==> src/rtl/zigzag_reorder.sv <==
// Ping-pong 2x64 coefficient buffer: row-major 8x8 blocks in, JPEG zigzag order out.
// Optional ZZ_OVF_DET_EN: ovf becomes a sticky flag for dropped input beats (tied low otherwise).

module zigzag_reorder (
    input  logic        clk,
    input  logic        rstn,
    input  logic [10:0] coef_in,
    input  logic        coef_in_valid,
    output logic [10:0] coef_out,
    output logic        coef_out_valid,
    input  logic        coef_out_ready,
    output logic [5:0]  coef_out_idx,
    output logic        coef_out_eob,
    output logic        ovf
);

    localparam int unsigned CW = 11;
    localparam int unsigned AW = 6;
    localparam int unsigned NB = 64;

    localparam logic [AW-1:0] ZZ [NB] = '{
        6'd0,  6'd1,  6'd8,  6'd16, 6'd9,  6'd2,  6'd3,  6'd10,
        6'd17, 6'd24, 6'd32, 6'd25, 6'd18, 6'd11, 6'd4,  6'd5,
        6'd12, 6'd19, 6'd26, 6'd33, 6'd40, 6'd48, 6'd41, 6'd34,
        6'd27, 6'd20, 6'd13, 6'd6,  6'd7,  6'd14, 6'd21, 6'd28,
        6'd35, 6'd42, 6'd49, 6'd56, 6'd57, 6'd50, 6'd43, 6'd36,
        6'd29, 6'd22, 6'd15, 6'd23, 6'd30, 6'd37, 6'd44, 6'd51,
        6'd58, 6'd59, 6'd52, 6'd45, 6'd38, 6'd31, 6'd39, 6'd46,
        6'd53, 6'd60, 6'd61, 6'd54, 6'd47, 6'd55, 6'd62, 6'd63
    };

    typedef enum logic {IDLE = 1'b0, SEND = 1'b1} state_t;

    state_t        state;
    state_t        state_nxt;
    logic [CW-1:0] mem [2][NB];
    logic          wptr;
    logic          rptr;
    logic [AW-1:0] wcnt;
    logic [AW-1:0] k;
    logic [1:0]    full;

    logic          load;
    logic          last_load;
    logic          wr_ok;
    logic          wr_acc;
    logic          wr_last;
    logic [1:0]    full_nxt;
    logic          rptr_nxt;
    logic [AW-1:0] k_nxt;
    logic [CW-1:0] data_nxt;
    logic          valid_nxt;
    logic [AW-1:0] idx_nxt;
    logic          eob_nxt;

    // State register
    always_ff @(posedge clk or negedge rstn) begin
        if (!rstn) state <= IDLE;
        else       state <= state_nxt;
    end

    // Next-state logic
    always_comb begin
        state_nxt = state;
        case (state)
            IDLE:    if (full[rptr]) state_nxt = SEND;
            SEND:    if (last_load && !full[~rptr]) state_nxt = IDLE;
            default: state_nxt = IDLE;
        endcase
    end

    // Read side: a beat is fetched whenever the output stage is empty or draining.
    // The bank is released as soon as its last coefficient sits in the output
    // register, so the writer can reuse it with no gap between blocks.
    always_comb begin
        load      = (state == SEND) && (!coef_out_valid || coef_out_ready);
        last_load = load && (k == AW'(NB - 1));
        k_nxt     = k;
        rptr_nxt  = rptr;
        data_nxt  = coef_out;
        valid_nxt = coef_out_valid;
        idx_nxt   = coef_out_idx;
        eob_nxt   = coef_out_eob;
        if (load) begin
            data_nxt  = mem[rptr][ZZ[k]];
            valid_nxt = 1'b1;
            idx_nxt   = k;
            eob_nxt   = last_load;
            k_nxt     = k + AW'(1);
        end else if (coef_out_valid && coef_out_ready) begin
            valid_nxt = 1'b0;
        end
        if (last_load) rptr_nxt = ~rptr;
    end

    // Write side: a full write bank accepts only in the cycle its last entry is read out
    always_comb begin
        wr_ok    = !full[wptr] || (last_load && (wptr == rptr));
        wr_acc   = coef_in_valid && wr_ok;
        wr_last  = wr_acc && (wcnt == AW'(NB - 1));
        full_nxt = full;
        if (last_load) full_nxt[rptr] = 1'b0;
        if (wr_last)   full_nxt[wptr] = 1'b1;
    end

    always_ff @(posedge clk or negedge rstn) begin
        if (!rstn) begin
            wptr           <= 1'b0;
            rptr           <= 1'b0;
            wcnt           <= '0;
            k              <= '0;
            full           <= '0;
            coef_out       <= '0;
            coef_out_valid <= 1'b0;
            coef_out_idx   <= '0;
            coef_out_eob   <= 1'b0;
        end else begin
            if (wr_acc)  wcnt <= wcnt + AW'(1);
            if (wr_last) wptr <= ~wptr;
            rptr           <= rptr_nxt;
            k              <= k_nxt;
            full           <= full_nxt;
            coef_out       <= data_nxt;
            coef_out_valid <= valid_nxt;
            coef_out_idx   <= idx_nxt;
            coef_out_eob   <= eob_nxt;
        end
    end

    // Coefficient storage, not reset
    always_ff @(posedge clk) begin
        if (wr_acc) mem[wptr][wcnt] <= coef_in;
    end

`ifdef ZZ_OVF_DET_EN
    always_ff @(posedge clk or negedge rstn) begin
        if (!rstn)                       ovf <= 1'b0;
        else if (coef_in_valid && !wr_ok) ovf <= 1'b1;
    end
`else
    assign ovf = 1'b0;
`endif

endmodule
==> config.mk <==
export PLATFORM = ihp-sg13g2
export DESIGN_NAME = zigzag_reorder
export DESIGN_NICKNAME = d
export VERILOG_FILES = /design/src/rtl/zigzag_reorder.sv
export SDC_FILE = /design/constraint.sdc
export NUM_CORES = 2
export LEC_CHECK = 0
export ABC_AREA = 0
export BUFFER_PORTS_ARGS = -buffer_cell sg13g2_buf_2
export CAP_MARGIN = 20
export CORE_MARGIN = 22
export CORE_UTILIZATION = 49
export DETAILED_ROUTE_END_ITERATION = 7
export GPL_ROUTABILITY_DRIVEN = 0
export PLACE_DENSITY = 0.78
export SLEW_MARGIN = 20
export SYNTH_ARGS = -nofsm -noshare
export SYNTH_HDL_FRONTEND = slang
export SYNTH_SLANG_ARGS = --single-unit
==> constraint.sdc <==
create_clock -name clk -period 4.7 [get_ports clk]
set_clock_uncertainty 0.05 [all_clocks]
set_input_delay 0.94 -clock clk [delete_from_list [all_inputs] [get_ports clk]]
set_output_delay 0.94 -clock clk [all_outputs]
set_load 0.01 [all_outputs]
==> impl_metrics.yaml <==
sta:
  fin_crit_ps: 3890
  post-route-period-util_pct: 82.8
  worst_pin_slew_ps: 1310
  setup_viol: 0
  finalWorstSetupSlack_ps: 808
  rsz0062_at_grt: "no"
  max_freq_mhz: 257
  slew_headroom_pct: 47.7
  finalMaxSlewViolations: 0
  hold_viol: 0
  fin_hold_ws_ps: 251
  setup-tns-final_ps: 0
  drv_fanout: 1
finish:
  fin_nets: 6700
  drive_gt1_share_pct: 6.29
  fillers: 12400
  antenna_cells: 0
  area_delta_synth_final_pct: 14.4
  fin_util_pct: 56.5
  seqCellArea_sq_um: 70700
  multi_input_area_sq_um: 48700
  layout_common_cells: "mux2_1, dfrbpq_1, tiehi, buf_1, mux4_1"
  instances_no_fill: 6695
  final_cell_area_sq_um: 146000
  mostFrequentLayoutCell: "mux2_1"
synthesis:
  syn-cell-area_sq_um: 127000
  avgSynthCellArea_sq_um: 25.8
  ys.flop_type: "dfrbpq_1"
  ys_warn_count: 1
  ys_seq_area_share_pct: 55.5
  yosysUniqueCellTypes: 41
  synth_top_cell_by_area: "dfrbpq_1"
  ys_top_cells_by_area: "dfrbpq_1, mux2_1, mux4_1, buf_8, buf_1"
  synth_top_area_share_pct: 55.5
  syn-instance-count: 4940
  synth-seq-cells: 1444
placed_design:
  dp_hpwl_um: 181000
  io_buffers: 33
  place_area_sq_um: 135000
  dpl.cell_count: 6453
  post-place-ws_ps: 837
worst_setup_path:
  crit_path_max_incr_delay_ps: 490
  cp_slowest_cell: "a221oi_1"
  endpoint_kind: "flop"
  cp_common_cell: "buf_1"
  cp-start-kind: "flop"
  worstSetupPathType: "reg -> reg"
  cp_max_fo: 8
  cp_cell_sequence: "buf_1, buf_1, inv_2, a221oi_1, nand2_1, buf_8, buf_8, buf_1, buf_1, mux4_1, and3_1, a221oi_1, nand4_1, o21ai_1, a221oi_1"
  cp.required_ps: 4940
  arrival_ps: 4130
clock_tree:
  cts_setup_buffers: 0
  cts_buffers: 230
  clock_latency_ps: 440
  h-tree-depth: 5
  clkSinkCount: 1444
  cts_hold_buf: 0
  cts_tree: "done"
  clockBufferDepth: 4
  clockRootBuffer: "buf_16"
  clkSlewWorstSetupHoldPaths_ps: 20
  cts_resized: 0
pwr:
  swShare_pct: 24.5
  power_mw: 43.9
  power_density_nw_per_um2: 301
  p_int_mw: 33.1
  sequentialPowerShare_pct: 48.4
  switching_power_mw: 10.8
  ir_worst_vdd_mv: 16.9
  p_clk_share_pct: 25.5
  p_comb_share_pct: 26.1
  p_leak_nw: 8060
detailed_routing:
  routed_wl_um: 240000
  num_vias: 42100
  drc: 0
  drt-pass1-iter-count: 5
  wire_per_inst_um: 35.8
  vias_per_cell: 6.29
  postRouteAntennaNets: 0
  drt_iter0_markers: 2575
floorplan:
  taps: 0
  die-area_sq_um: 307000
  io_pins: 35
  num_rows: 134
  start_util_pct: 49.4
  die_h_um: 554
  die_width_um: 554
  core_area_sq_um: 258000
grt:
  top_usage_layer: "Metal2"
  grt.total_usage_pct: 9.97
  overflow: 0
  grt_max_degree: 17
  grt_pass1_wl_um: 356000
  use_metal2_pct: 23.8
  grt_pass1_vias: 44900
  globalRoutemetal4Util_pct: 0.431
  grt_use_metal3_pct: 16.4
  antenna_found_initial: 0
run:
  cap_violations: 0
outcome:
  status: "complete, but fails checks"
  violations: "max-fanout violations"
worst_hold_path:
  hold_path_class: "reg -> reg"
-- worst max-delay path, delay by kind of cell, from the launching register on --
kind	cells	cell delay, ps
AND/OR/NAND/NOR	3	910
multiplexers	1	150
AO/OA/AOI/OAI	4	1170
buffers and inverters	7	1220
flip-flops	1	220
-- cells in the mapped netlist, drive strengths merged (8+ instances only) --
master	number
a21o	27
a21oi	70
a221oi	50
a22oi	57
and2	21
and3	33
buf	572
dfrbpq	1444
inv	19
mux2	1581
mux4	255
nand2	161
nand2b	50
nand3	78
nand4	52
nor2	190
nor2b	53
nor3	49
nor4	8
o21ai	127
or2	12
or4	10
xnor2	13
-- routing by layer --
layer,routed length [um],up-vias
Metal5,400,-
Metal4,8130,30
Metal3,108000,980
Metal2,123000,19700
Metal1,-,21400
-- flip-flops by register name (all words and copies together) (netlist names) --
name / flops
coef_out_idx: 6
coef_out: 11
state: 1
full: 2
coef_out_eob: 1
k: 6
wcnt: 6
coef_out_valid: 1
rptr: 1
wptr: 1
mem: 1408
-- kinds of logic after synthesis --
kind of cell              after synthesis  synth area share [%]
and+or+nand+nor                       722                  5.22
AOI/OAI and AO/OA                     331                  2.73
buffers and inverters                 591                  6.27
DFF                                  1444                  55.5
other                                   2                0.0114
xor gates and xnor gates               14                 0.159
muxes                                1836                  30.1
-- path summary, 6_finish.rpt --
kind                                  from         endpoint  slack (ps)  cells after the start
max                                   k[0]      coef_out[5]         810                     15
min                        coef_out_idx[0]  coef_out_idx[0]         250                      2
max reg2reg                           k[0]      coef_out[5]         810                     15
min reg2reg                coef_out_idx[0]  coef_out_idx[0]         250                      2
max in group asynchronous             rstn      coef_out[9]        2930                      4
min in group asynchronous             rstn             k[0]         630                      1
-- power by group through the flow --
stage	Clock [mW]	Combinational [mW]	Sequential [mW]
after floorplan	0	9.05	20.9
after global placement	0	11.1	21.3
after detailed placement	0	11.3	21.4
after CTS	11.2	11.4	21.2
after global routing	11.6	12.3	21.4
final	11.2	11.5	21.2
-- cell type report --
type,count,area share (%)
sequential,1444,48.5
multi-input combinational,2903,33.4
clock buffer,241,7.50
tie,1409,7.01
timing repair buffer,678,3.47
inverter,19,0.0722
clock inverter,1,0.00747
No activity file was read; power rests on OpenSTA's default activity.
